## config.mk

```make
export PLATFORM = asap7
export DESIGN_NAME = pif_neuron_sequencer
export DESIGN_NICKNAME = d
export VERILOG_FILES = /design/src/rtl/pif_neuron_sequencer.sv
export SDC_FILE = /design/constraint.sdc
export NUM_CORES = 1
export LEC_CHECK = 0
export ABC_AREA = 1
export BUFFER_PORTS_ARGS = -buffer_cell BUFx2_ASAP7_75t_R
export CORE_MARGIN = 1.5
export CORE_UTILIZATION = 30
export CORNER = TC
export DETAILED_ROUTE_END_ITERATION = 10
export PLACE_DENSITY = 0.54
export SLEW_MARGIN = 20
export SYNTH_ARGS = -nofsm -noshare
export SYNTH_HDL_FRONTEND = slang
export SYNTH_SLANG_ARGS = --single-unit
```

## constraint.sdc

```tcl
# times in ps, capacitances in fF
create_clock -name clk -period 990 [get_ports clk]
set_input_delay 148.5 -clock clk [delete_from_list [all_inputs] [get_ports clk]]
set_output_delay 148.5 -clock clk [all_outputs]
set_load 10 [all_outputs]
```

## src/rtl/pif_neuron_sequencer.sv

```systemverilog
// pif_neuron_sequencer
//   Timestep controller for a single PIF neuron. Each timestep it takes one
//   input spike vector and walks it bit by bit. For every set bit it issues a
//   weight-memory read. The weights come back MEM_LATENCY cycles later and are
//   streamed to the neuron on weightData. It then strobes updateEnable and
//   captures the neuron's spike.
//
// Ports
//   clk, reset              rising-edge clock, async active-high reset
//   start                   begin an inference (honoured only when idle)
//   spikeIn/Valid/Ready     input spike vector handshake; Ready pulses on consume
//   memEnable/memAddr       weight read strobe and address (= input index)
//   memData                 weight read data, MEM_LATENCY cycles after memEnable
//   weightData              returning weight to the neuron, 0 when nothing returns
//   neuronClear             one-cycle vmem clear at inference start
//   updateEnable            one-cycle neuron update strobe
//   spikeBuffer             neuron spike output
//   spikeOut/spikeOutValid  captured spike and its one-cycle valid pulse
//   timestep                current timestep index
//   busy, done              activity flag and end-of-inference pulse
module pif_neuron_sequencer #(
  parameter int DATA_WIDTH    = 16,
  parameter int NUM_INPUT     = 64,
  parameter int ADDR_WIDTH    = 6,
  parameter int MEM_LATENCY   = 1,
  parameter int NUM_TIMESTEPS = 16,
  parameter int TS_WIDTH      = 8
) (
  input  logic                  clk,
  input  logic                  reset,
  input  logic                  start,
  input  logic [NUM_INPUT-1:0]  spikeIn,
  input  logic                  spikeInValid,
  output logic                  spikeInReady,
  output logic                  memEnable,
  output logic [ADDR_WIDTH-1:0] memAddr,
  input  logic [DATA_WIDTH-1:0] memData,
  output logic [DATA_WIDTH-1:0] weightData,
  output logic                  neuronClear,
  output logic                  updateEnable,
  input  logic                  spikeBuffer,
  output logic                  spikeOut,
  output logic                  spikeOutValid,
  output logic [TS_WIDTH-1:0]   timestep,
  output logic                  busy,
  output logic                  done
);

  localparam int DW = (MEM_LATENCY > 1) ? $clog2(MEM_LATENCY) : 1;

  typedef enum logic [2:0] {
    S_IDLE, S_CLEAR, S_WAIT_IN, S_SCAN, S_DRAIN, S_UPDATE, S_SAMPLE, S_DONE
  } state_t;

  state_t                  state, nxt;
  logic [NUM_INPUT-1:0]    spk_q;
  logic [NUM_INPUT-1:0]    spk_sh;
  logic [ADDR_WIDTH-1:0]   ptr;
  logic [ADDR_WIDTH-1:0]   addr_q;
  logic [DW-1:0]           drain_cnt;
  logic [MEM_LATENCY-1:0]  vld_pipe;
  logic [TS_WIDTH-1:0]     ts_q;
  logic                    spike_q;
  logic                    cur_bit;
  logic                    last_ptr;
  logic                    last_drain;
  logic                    last_ts;

  // Shift rather than index so the pointer width never has to match the vector.
  assign spk_sh     = spk_q >> ptr;
  assign cur_bit    = spk_sh[0];
  assign last_ptr   = (ptr == ADDR_WIDTH'(NUM_INPUT - 1));
  assign last_drain = (drain_cnt == DW'(MEM_LATENCY - 1));
  assign last_ts    = (ts_q == TS_WIDTH'(NUM_TIMESTEPS - 1));

  always_comb begin
    nxt           = state;
    spikeInReady  = 1'b0;
    memEnable     = 1'b0;
    neuronClear   = 1'b0;
    updateEnable  = 1'b0;
    spikeOutValid = 1'b0;
    done          = 1'b0;
    case (state)
      S_IDLE:    if (start) nxt = S_CLEAR;
      S_CLEAR: begin
        neuronClear = 1'b1;
        nxt         = S_WAIT_IN;
      end
      S_WAIT_IN: if (spikeInValid) begin
        spikeInReady = 1'b1;
        nxt          = S_SCAN;
      end
      S_SCAN: begin
        memEnable = cur_bit;
        if (last_ptr) nxt = S_DRAIN;
      end
      S_DRAIN:   if (last_drain) nxt = S_UPDATE;
      S_UPDATE: begin
        updateEnable = 1'b1;
        nxt          = S_SAMPLE;
      end
      S_SAMPLE: begin
        spikeOutValid = 1'b1;
        nxt           = last_ts ? S_DONE : S_WAIT_IN;
      end
      S_DONE: begin
        done = 1'b1;
        nxt  = S_IDLE;
      end
      default:   nxt = S_IDLE;
    endcase
  end

  always_ff @(posedge clk or posedge reset) begin
    if (reset) begin
      state     <= S_IDLE;
      spk_q     <= '0;
      ptr       <= '0;
      addr_q    <= '0;
      drain_cnt <= '0;
      vld_pipe  <= '0;
      ts_q      <= '0;
      spike_q   <= 1'b0;
    end else begin
      state <= nxt;
      // Read-return tracker runs in every state so late returns land in DRAIN.
      vld_pipe[0] <= memEnable;
      for (int i = 1; i < MEM_LATENCY; i++) vld_pipe[i] <= vld_pipe[i-1];
      case (state)
        S_CLEAR: begin
          ts_q    <= '0;
          spike_q <= 1'b0;
        end
        S_WAIT_IN: if (spikeInValid) begin
          spk_q <= spikeIn;
          ptr   <= '0;
        end
        S_SCAN: begin
          ptr       <= ptr + 1'b1;
          drain_cnt <= '0;
          if (memEnable) addr_q <= ptr;
        end
        S_DRAIN: drain_cnt <= drain_cnt + 1'b1;
        S_SAMPLE: begin
          spike_q <= spikeBuffer;
          if (!last_ts) ts_q <= ts_q + 1'b1;
        end
        default: ;
      endcase
    end
  end

  // memAddr shows the live pointer on a read and otherwise holds the last read address.
  assign memAddr    = memEnable ? ptr : addr_q;
  assign weightData = (vld_pipe[MEM_LATENCY-1] && state != S_UPDATE) ? memData : '0;
  // The captured spike is presented in the same cycle as its valid pulse.
  assign spikeOut   = (state == S_SAMPLE) ? spikeBuffer : spike_q;
  assign timestep   = ts_q;
  assign busy       = (state != S_IDLE);

endmodule

```

=== Word level (Yosys, flattened, before mapping) ===
Index checks and enable logic that the tools add are counted.

* Logic and storage cells: 59
* Memory bits (read-only): 0
* Register bits: 90
* Latch bits: 0
* Memories kept: 0
* Memory bits (writable): 0

* Bitwise gates (word level): 0
* Divide/modulo/power cells: 0
* Shifts and indexed selects: 1
* Order comparisons: 0
* Equality and inequality tests: 15
* Reductions and logical operators: 10
* Mux-type cells: 22
* $add $sub $neg: 3
* Multipliers: 0

{| class="wikitable"
|+ Operators by type and width
! cell !! number
|-
| $shr 64x6->1 || 1
|-
| $pmux 3 s8 || 1
|-
| $mux 16 || 1
|-
| $pmux 8 s2 || 1
|-
| $mux 3 || 5
|-
| $eq 3x3->1 const B || 4
|-
| $mux 6 || 2
|-
| $pmux 6 s2 || 1
|-
| $ne 2x2->1 const B || 5
|-
| $add 8x1->8 const B || 1
|-
| $eq 8x4->1 const B || 1
|-
| $mux 1 || 8
|-
| $mux 8 || 1
|-
| $add 6x1->6 const B || 1
|-
| $eq 3x2->1 const B || 2
|-
| $eq 6x6->1 const B || 1
|-
| $reduce_and 2->1 || 3
|-
| $reduce_bool 2->1 || 3
|-
| $pmux 1 s2 || 2
|-
| $reduce_and 4->1 || 1
|-
| $eq 3x1->1 const B || 1
|-
| $logic_not 3->1 || 1
|-
| $ne 3x3->1 const B || 1
|-
| $reduce_bool 3->1 || 1
|-
| other kinds (2) || 2
|}

=== Longest topological paths before layout ===
Gate-level depths: netlist (run 1).

* Word-level depth: 3
* Gate-level depth with buffers: 12
* Gate-level depth less buffers: 11

=== Least setup slack after synthesis (run 1) ===
No wires, ideal clock.

* Path type: register to output
* From: reg ptr[0]
* To: out memAddr[0]
* Setup slack: 514.2 ps
* Stages on the path, launching flop included: 13
* Arrival: 327.3 ps
* Cells stage by stage: DFFASRHQNx1 > BUFx12f > BUFx12f > NOR2x2 > OAI21x1 > AOI21x1 > OAI21x1 > AOI21x1 > OAI21x1 > AOI21x1 > BUFx12f > NAND2x2 > NAND2x1

* Cells in the longest elaborated chain, start to end: 3

{| class="wikitable"
|+ RTL lines
! what !! RTL line !! text
|-
| start, declared || 58 || <nowiki>logic [ADDR_WIDTH-1:0] ptr;</nowiki>
|-
| start signal, assigned || 140 || <nowiki>ptr <= ptr + 1'b1;</nowiki>
|-
| $shr 64x6->1 || 70 || <nowiki>assign spk_sh = spk_q >> ptr;</nowiki>
|-
| $mux 1 || 84 || <nowiki>case (state)</nowiki>
|-
| named net memEnable || 35 || <nowiki>output logic memEnable,</nowiki>
|-
| $mux 6 || -- ||
|-
| end, declared || 36 || <nowiki>output logic [ADDR_WIDTH-1:0] memAddr,</nowiki>
|}

The timed path passes the listed nets, and every way through them passes these cells.

=== Worst setup path after layout (run 1) ===
* From: reg ptr[2]
* To: out memAddr[2]

* Cells in the longest elaborated chain, start to end: 3

{| class="wikitable"
|+ RTL lines
! what !! RTL line
|-
| $shr 64x6->1 || 70
|-
| $mux 1 || 84
|-
| $mux 6 * || --
|}

Every way passes the cells marked *; elsewhere a longest branch is shown, timed or not.

==> reports/metrics.yaml, run 1 <==
whs_ps: 54.70
critPathTopFamily: "compound AO/OA/AOI/OAI gates"
fin_skew_ps: 5.361
overflow: 0
clk_path_buf_depth: 2
drt_iter0_drc: 196
final_nets: 939
path_cells: "INVx2, AOI21x1, OAI21x1, AOI21x1, OAI21x1, AOI21x1, NAND2x2, NAND2x1, BUFx2"
vdd_drop_max_mv: 1.949
path_buf_inv: 2
m2_length_um: 875
drv_cap: 0
hold_class: "flop to flop"
num_rows: 62
wire_per_inst_um: 2.050
critPathMaxStageDelay_ps: 145
fin_crit_ps: 704.5
hold_viol: 0
area_delta_synth_final_pct: 16.29
finalPower_w: 0.0006687
vias: 6245
rsz0062_at_grt: "false"
grt_pass1_vias: 5800
wl_m4_um: 180
postCtsSetupBuffers: 0
grt_util_all_layers_pct: 6.082
fin_tns_setup_ps: 0
stdcell_count: 983
final_cell_mix: "BUFx2, NOR2x1, DFFASRHQNx1, TIEHIx1, INVx1"
wl_m3_um: 896
setup_slack_ps: 285.5
globalplace.congestion: 0.5400
outcome: "completed"
pin_count: 123
worst_setup_path_start_kind: "flop"
hpwlAfterDp_um: 1480
critPathKind: "flop to primary output"
remaining_drc_errors: 0
ys_ff_latch: 90
relSlewSlack_pct: 36.43
antenna_cells: 0
fp.dieW_um: 20.11
maxClockFrequency_ghz: 1.419
crit_path_max_fanout: 18
portBuffers: 122
dr.pass1.iters: 4
drive_above_1_share_pct: 22.12
dp_cells: 965
ys_types: 30
grt_max_degree: 59
maxSlewViolCount: 0
yosys_warnings: 1
ys.flop_type: "DFFASRHQNx1"
async_reset_ff_share_pct: 100.0
post_cts_resized: 0
syn-instance-count: 667
clk_latency_ps: 68
cts-root-buf: "BUFx4"
cp_slowest_cell: "DFFASRHQNx1"
cts_tree: "done"
start_util_pct: 30.74
synth.avg_cell_area_um2: 0.1317
final_common_cell: "BUFx2"
required_ps: 842
clk_pin_slew_worst_paths_ps: 30
yosysSeqAreaShare_pct: 38.85
power.density_mw_per_mm2: 6549
cts_buffers: 9
fp.dieH_um: 20.11
core_um2: 285.7
drt-total-wl_um: 2015
endpoint_kind: "primary output"
ctsHoldBuffers: 0
ctsHtreeMaxLevel: 3
finalSetupViolCount: 0
viasPerCell: 6.353
min_period_over_period_pct: 71.16
tightest_slew_ps: 203.4
cts.sinks: 90
place_ws_ps: 363.4
leakage_nw: 68.17
grt_pass1_wl_um: 3164
syn_area_um2: 87.82
die_area_um2: 404.3
cp_common_cell: "AOI21x1"
arrival_ps: 556
drt.antenna.violating_nets: 0
-- power by group --
part | switching (W) | total [W] | internal, W | leakage (nW)
Sequential | 0.0000453 | 0.000207 | 0.000161 | 14.8
Combinational | 0.000257 | 0.000399 | 0.000142 | 51.5
Clock | 0.0000392 | 0.0000627 | 0.0000235 | 1.91
Total | 0.000341 | 0.000669 | 0.000327 | 68.2
-- flip-flops by register name, summed over array words and instances (netlist names) --
register   cells
drain_cnt      1
vld_pipe       1
ptr            6
addr_q         6
state          3
spk_q         64
timestep       8
spike_q        1
-- cells in the mapped netlist, types with 7 or more instances --
master / number / share of area, %
AO21x1: 73 / 7.3
AND2x2: 9 / 0.90
BUFx2: 19 / 1.6
INVx1: 80 / 4.0
NOR2x2: 13 / 2.2
DFFASRHQNx1: 90 / 39
NOR2x1: 102 / 10
AOI21x1: 48 / 6.4
BUFx3: 9 / 0.90
OAI22x1: 7 / 1.2
OAI21x1: 73 / 9.7
AND3x1: 57 / 5.7
XOR2x2: 7 / 1.3
NAND2x1: 40 / 4.0
-- through the flow --
stage	cell area, um^2	util [%]
after global routing	102.1	35.75
final	102.1	35.75
after detailed placement	100.0	35.01
after CTS	101.8	35.65
after global placement	100.0	35.01
after floorplan	91.71	-
-- cell families after synthesis --
group / after synthesis / share of synthesized area, %
DFF: 90 / 38.85
buffers and inverters: 129 / 9.895
AOI/OAI and AO/OA: 208 / 25.40
and+or+nand+nor: 231 / 24.34
other: 1 / 0.04981
xor gates and xnor gates: 8 / 1.461
-- metal layers --
metal,share of wire (%),GRT usage (%)
M2,43,14.97
M3,44,10.89
M4,8.9,2.478
M5,3.2,1.555
M6,0,0
M7,0,0
-- path summary, 6_finish.rpt --
path	from	endpoint	slack, ps	cells past startpoint
max in group asynchronous	reset	spk_q[58]	755	3
worst max-delay path	ptr[2]	memAddr[2]	286	9
min in group asynchronous	reset	timestep[2]	94	2
worst min-delay path	timestep[4]	timestep[4]	55	1
worst min register to register	timestep[4]	timestep[4]	55	1
worst max register to register	ptr[2]	state[1]	520	8
-- layout make-up --
type,instances,area [um^2]
Fill cell,1492,183.5
Multi-Input combinational cell,447,44.96
Sequential cell,90,34.12
Timing Repair Buffer,130,9.710
Inverter,86,3.951
Tie cell,90,3.937
Tap cell,124,3.616
Clock buffer,11,1.166
Clock inverter,5,0.6561
No activity file was read; power rests on OpenSTA's default activity.
==> run 2, diff against run 1 <==
- clock period: 990 -> 650 ps (I/O delays scaled with it)
==> reports/metrics.yaml, run 2 (same netlist as run 1, synthesis figures left out) <==
fillers: 1486
hold_viol: 0
vias: 6269
cts_buffers: 9
grt_pass1_vias: 5915
finalSetupViolCount: 0
core_um2: 285.7
fp.dieH_um: 20.11
viasPerCell: 6.364
hpwlAfterDp_um: 1477
clk_latency_ps: 68
cts_tree: "done"
pin_count: 123
die_area_um2: 404.3
fin_skew_ps: 5.482
drv_cap: 0
wire_per_inst_um: 2.072
arrival_ps: 523
r2r_start: "state[1]"
min_period_over_period_pct: 95.40
fp.dieW_um: 20.11
tightest_slew_ps: 208.5
antenna_cells: 0
portBuffers: 122
critPathMaxStageDelay_ps: 85
worst_setup_path_start_kind: "flop"
drt_iter0_drc: 140
maxSlewViolCount: 0
overflow: 0
drive_above_1_share_pct: 22.30
leakage_nw: 69.04
regMostFlops: "spk_q"
area_delta_synth_final_pct: 16.50
hold_start: "spikeIn[33]"
fin_tns_setup_ps: 0
hold_class: "input port to flop"
crit_path_max_fanout: 50
final_area_um2: 102.3
endpoint_kind: "primary output"
cts.sinks: 90
relSlewSlack_pct: 34.84
path_cells: "BUFx24, NAND2x1, INVx1, OAI21x1, AOI21x1, OAI21x1, AOI21x1, OAI21x1, AOI21x1, NAND2x2, NAND2x1, BUFx2"
final_nets: 943
critPathKind: "flop to primary output"
final_cell_mix: "BUFx2, NOR2x1, DFFASRHQNx1, TIEHIx1, INVx1"
start_util_pct: 30.74
clk_path_buf_depth: 2
crit_start: "ptr[0]"
drt-total-wl_um: 2041
setup_slack_ps: 29.92
rsz0062_at_grt: "false"
maxClockFrequency_ghz: 1.613
place_area_um2: 100.4
ctsHtreeMaxLevel: 3
cp_slowest_cell: "DFFASRHQNx1"
largest_register_ffs: 64
crit_end: "memAddr[0]"
drt.antenna.violating_nets: 0
cts-root-buf: "BUFx4"
ctsHoldBuffers: 0
required_ps: 553
remaining_drc_errors: 0
power.density_mw_per_mm2: 9955
place_ws_ps: 106.0
grt_util_all_layers_pct: 6.101
crit-reg2reg-capture: "ptr[2]"
grt_pass1_wl_um: 3192
rrSetupSlack_ps: 193
grt_max_degree: 66
worst-r2r-cell-count: 7
dr.pass1.iters: 3
final_common_cell: "BUFx2"
clk_pin_slew_worst_paths_ps: 28
vdd_drop_max_mv: 2.521
globalplace.congestion: 0.5445
fin_crit_ps: 620.1
outcome: "completed"
num_rows: 62
## run 2: timing repair
action | in CTS | in global routing
gates resized for setup | 0 | 0
setup buffers | 0 | 3
setup endpoints to repair | 0 | 5
## run 2: final cells by class
type	count	area, um^2	share of cell area [%]
clock buffers	9	0.9185	0.8978
clock inverters	5	0.3937	0.3848
inverters	86	3.951	3.862
multi-input cells	447	44.96	43.95
flip-flops and latches	90	34.12	33.35
well taps	124	3.616	3.534
tie cells	90	3.937	3.848
repair buffers	134	10.41	10.18
## run 2: report_power, final
group | internal, W | leakage [nW] | switching (W)
sequential | 0.000246 | 14.8 | 0.0000634
combinational | 0.000224 | 52.7 | 0.000399
clock | 0.0000285 | 1.51 | 0.0000574
## run 2: metrics by stage
stage	total power [W]	util (%)	instances	hold slack [ps]
3_5_place_dp	0.0009356	35.16	966	56.44
2_1_floorplan	0.0008844	-	756	54.75
6_report	0.001019	35.82	985	46.35
4_1_cts	0.001021	35.62	980	43.75
3_3_place_gp	0.0009337	35.16	966	56.24
5_1_grt	0.001064	35.82	985	40.60
## run 2: how the worst min path moves through the flow
stage	endpoint	depth (start not counted)
2_1_floorplan	timestep[4]	1
3_3_place_gp	timestep[4]	1
3_5_place_dp	timestep[4]	1
4_1_cts	spk_q[24]	2
5_1_grt	spk_q[40]	2
6_report	spk_q[33]	2
## run 2: layer usage
layer | up-vias | track usage [%] | routed length [um]
M7 | - | 0 | 0
M6 | 0 | 0 | 0
M5 | 0 | 1.714 | 72
M4 | 53 | 2.373 | 172
M3 | 279 | 10.52 | 875
M2 | 3486 | 15.48 | 920
M1 | 2451 | - | -
## run 2: critical path: cells and delay by family (launching register included)
kind | cells | cell delay [ps]
AO/OA/AOI/OAI | 6 | 132
buffers and inverters | 3 | 96
flip-flops | 1 | 85
AND/OR/NAND/NOR | 3 | 91
==> run 3, diff against run 2 <==
- RECOVER_POWER: default -> 50
==> reports/metrics.yaml, run 3 (same netlist as run 1, synthesis figures left out) <==
final_cell_mix: "BUFx2, NOR2x1, DFFASRHQNx1, TIEHIx1, INVx1"
hold_start: "spikeIn[33]"
pin_count: 123
cp.depth: 12
rsz0062_at_grt: "false"
drt.antenna.violating_nets: 0
finalSetupViolCount: 0
critPathMaxStageDelay_ps: 85
viasPerCell: 6.364
cts.sinks: 90
r2r_start: "state[1]"
globalplace.congestion: 0.5445
antenna_cells: 0
grt_pass1_vias: 5915
drt-total-wl_um: 2041
grt_pass1_wl_um: 3192
arrival_ps: 523
critPathKind: "flop to primary output"
largest_register_ffs: 64
cts_tree: "done"
crit_path_max_fanout: 50
path_buf_inv: 3
wire_per_inst_um: 2.072
remaining_drc_errors: 0
area_delta_synth_final_pct: 16.44
hold_class: "input port to flop"
crit_start: "ptr[0]"
drv_cap: 1
ctsHoldBuffers: 0
grt_util_all_layers_pct: 6.101
clk_pin_slew_worst_paths_ps: 28
fp.dieW_um: 20.11
die_area_um2: 404.3
fin_util_pct: 35.80
portBuffers: 122
maxClockFrequency_ghz: 1.613
place_ws_ps: 106.0
required_ps: 553
cts_buffers: 9
leakage_nw: 68.91
core_um2: 285.7
comb_power_share_pct: 61.2
hold_viol: 0
tightest_slew_ps: 572.0
cp_slowest_cell: "DFFASRHQNx1"
dp_cells: 966
violations: "max-capacitance violations, max-slew violations"
hpwlAfterDp_um: 1477
drt_iter0_drc: 138
power.density_mw_per_mm2: 9960
vdd_drop_max_mv: 2.520
p_switching_w: 0.0005201
fin_tns_setup_ps: 0
clockPowerShare_pct: 8.4
clk_latency_ps: 68
crit_end: "memAddr[0]"
fin_crit_ps: 620.1
outcome: "finished, violations left"
dr.pass1.iters: 3
stdcell_count: 985
relSlewSlack_pct: -78.75
ctsHtreeMaxLevel: 3
fin_skew_ps: 5.482
seqPwrFrac_pct: 30.4
num_rows: 62
regMostFlops: "spk_q"
grt_max_degree: 66
drive_above_1_share_pct: 22.18
endpoint_kind: "primary output"
critPathTopFamily: "compound AO/OA/AOI/OAI gates"
rrSetupSlack_ps: 170
cts-root-buf: "BUFx4"
crit-reg2reg-capture: "ptr[2]"
final_common_cell: "BUFx2"
worst_setup_path_start_kind: "flop"
p_int_w: 0.0004982
overflow: 0
min_period_over_period_pct: 95.40
fp.dieH_um: 20.11
path_cells: "BUFx24, NAND2x1, INVx1, OAI21x1, AOI21x1, OAI21x1, AOI21x1, OAI21x1, AOI21x1, NAND2x2, NAND2x1, BUFx2"
setup_slack_ps: 29.92
vias: 6269
swShare_pct: 51.07
maxSlewViolCount: 66
clk_path_buf_depth: 2
worst-r2r-cell-count: 7
post_cts_resized: 0
final_nets: 943
start_util_pct: 30.74
run 3: cell count changes in the layout (fill, tap and decap cells not counted):
cell,before,now
INVx1,79,80
BUFx2,122,124
BUFx3,9,7
INVx3,4,3
run 3: per-stage QoR:
step | total power, W | hold slack, ps | area, um^2
final | 0.001018 | 46.35 | 102.3
after global routing | 0.001064 | 40.60 | 102.3
after CTS | 0.001021 | 43.75 | 101.8
after detailed placement | 0.0009356 | 56.44 | 100.4
after global placement | 0.0009337 | 56.24 | 100.4
after floorplan | 0.0008844 | 54.75 | 91.71
run 3: cell type report:
cell class	count	area, um^2
clock buffers	9	0.9185
clock inverters	5	0.3937
fillers	1488	183.4
inverters	86	3.922
multi-input cells	447	44.96
flip-flops and latches	90	34.12
well taps	124	3.616
tie cells	90	3.937
repair buffers	134	10.38
run 3: worst min-delay path by stage:
stage / endpoint / depth (start not counted)
2_1_floorplan: timestep[4] / 1
3_3_place_gp: timestep[4] / 1
3_5_place_dp: timestep[4] / 1
4_1_cts: spk_q[24] / 2
5_1_grt: spk_q[40] / 2
6_report: spk_q[33] / 2
run 3: power by group through the flow:
stage | logic [W] | clock network (W) | registers (W)
CTS | 0.000620 | 0.0000888 | 0.000312
global route | 0.000656 | 0.0000929 | 0.000315
global placement | 0.000616 | 0 | 0.000318
detailed placement | 0.000618 | 0 | 0.000317
finish | 0.000623 | 0.0000859 | 0.000310
floorplan | 0.000580 | 0 | 0.000304
run 3: repair_timing:
item / in CTS / in global routing
setup buffers: 0 / 3
hold endpoints to repair: 0 / 0
endpoints found under the setup margin: 0 / 5
run 3: routing by layer:
metal / routed length (um) / up-vias / share of wire (%) / track usage, %
M5: 72 / 0 / 3.5 / 1.714
M1: - / 2451 / - / -
M6: 0 / 0 / 0 / 0
M4: 172 / 53 / 8.4 / 2.373
M3: 875 / 279 / 43 / 10.52
M2: 920 / 3486 / 45 / 15.48
M7: 0 / - / 0 / 0
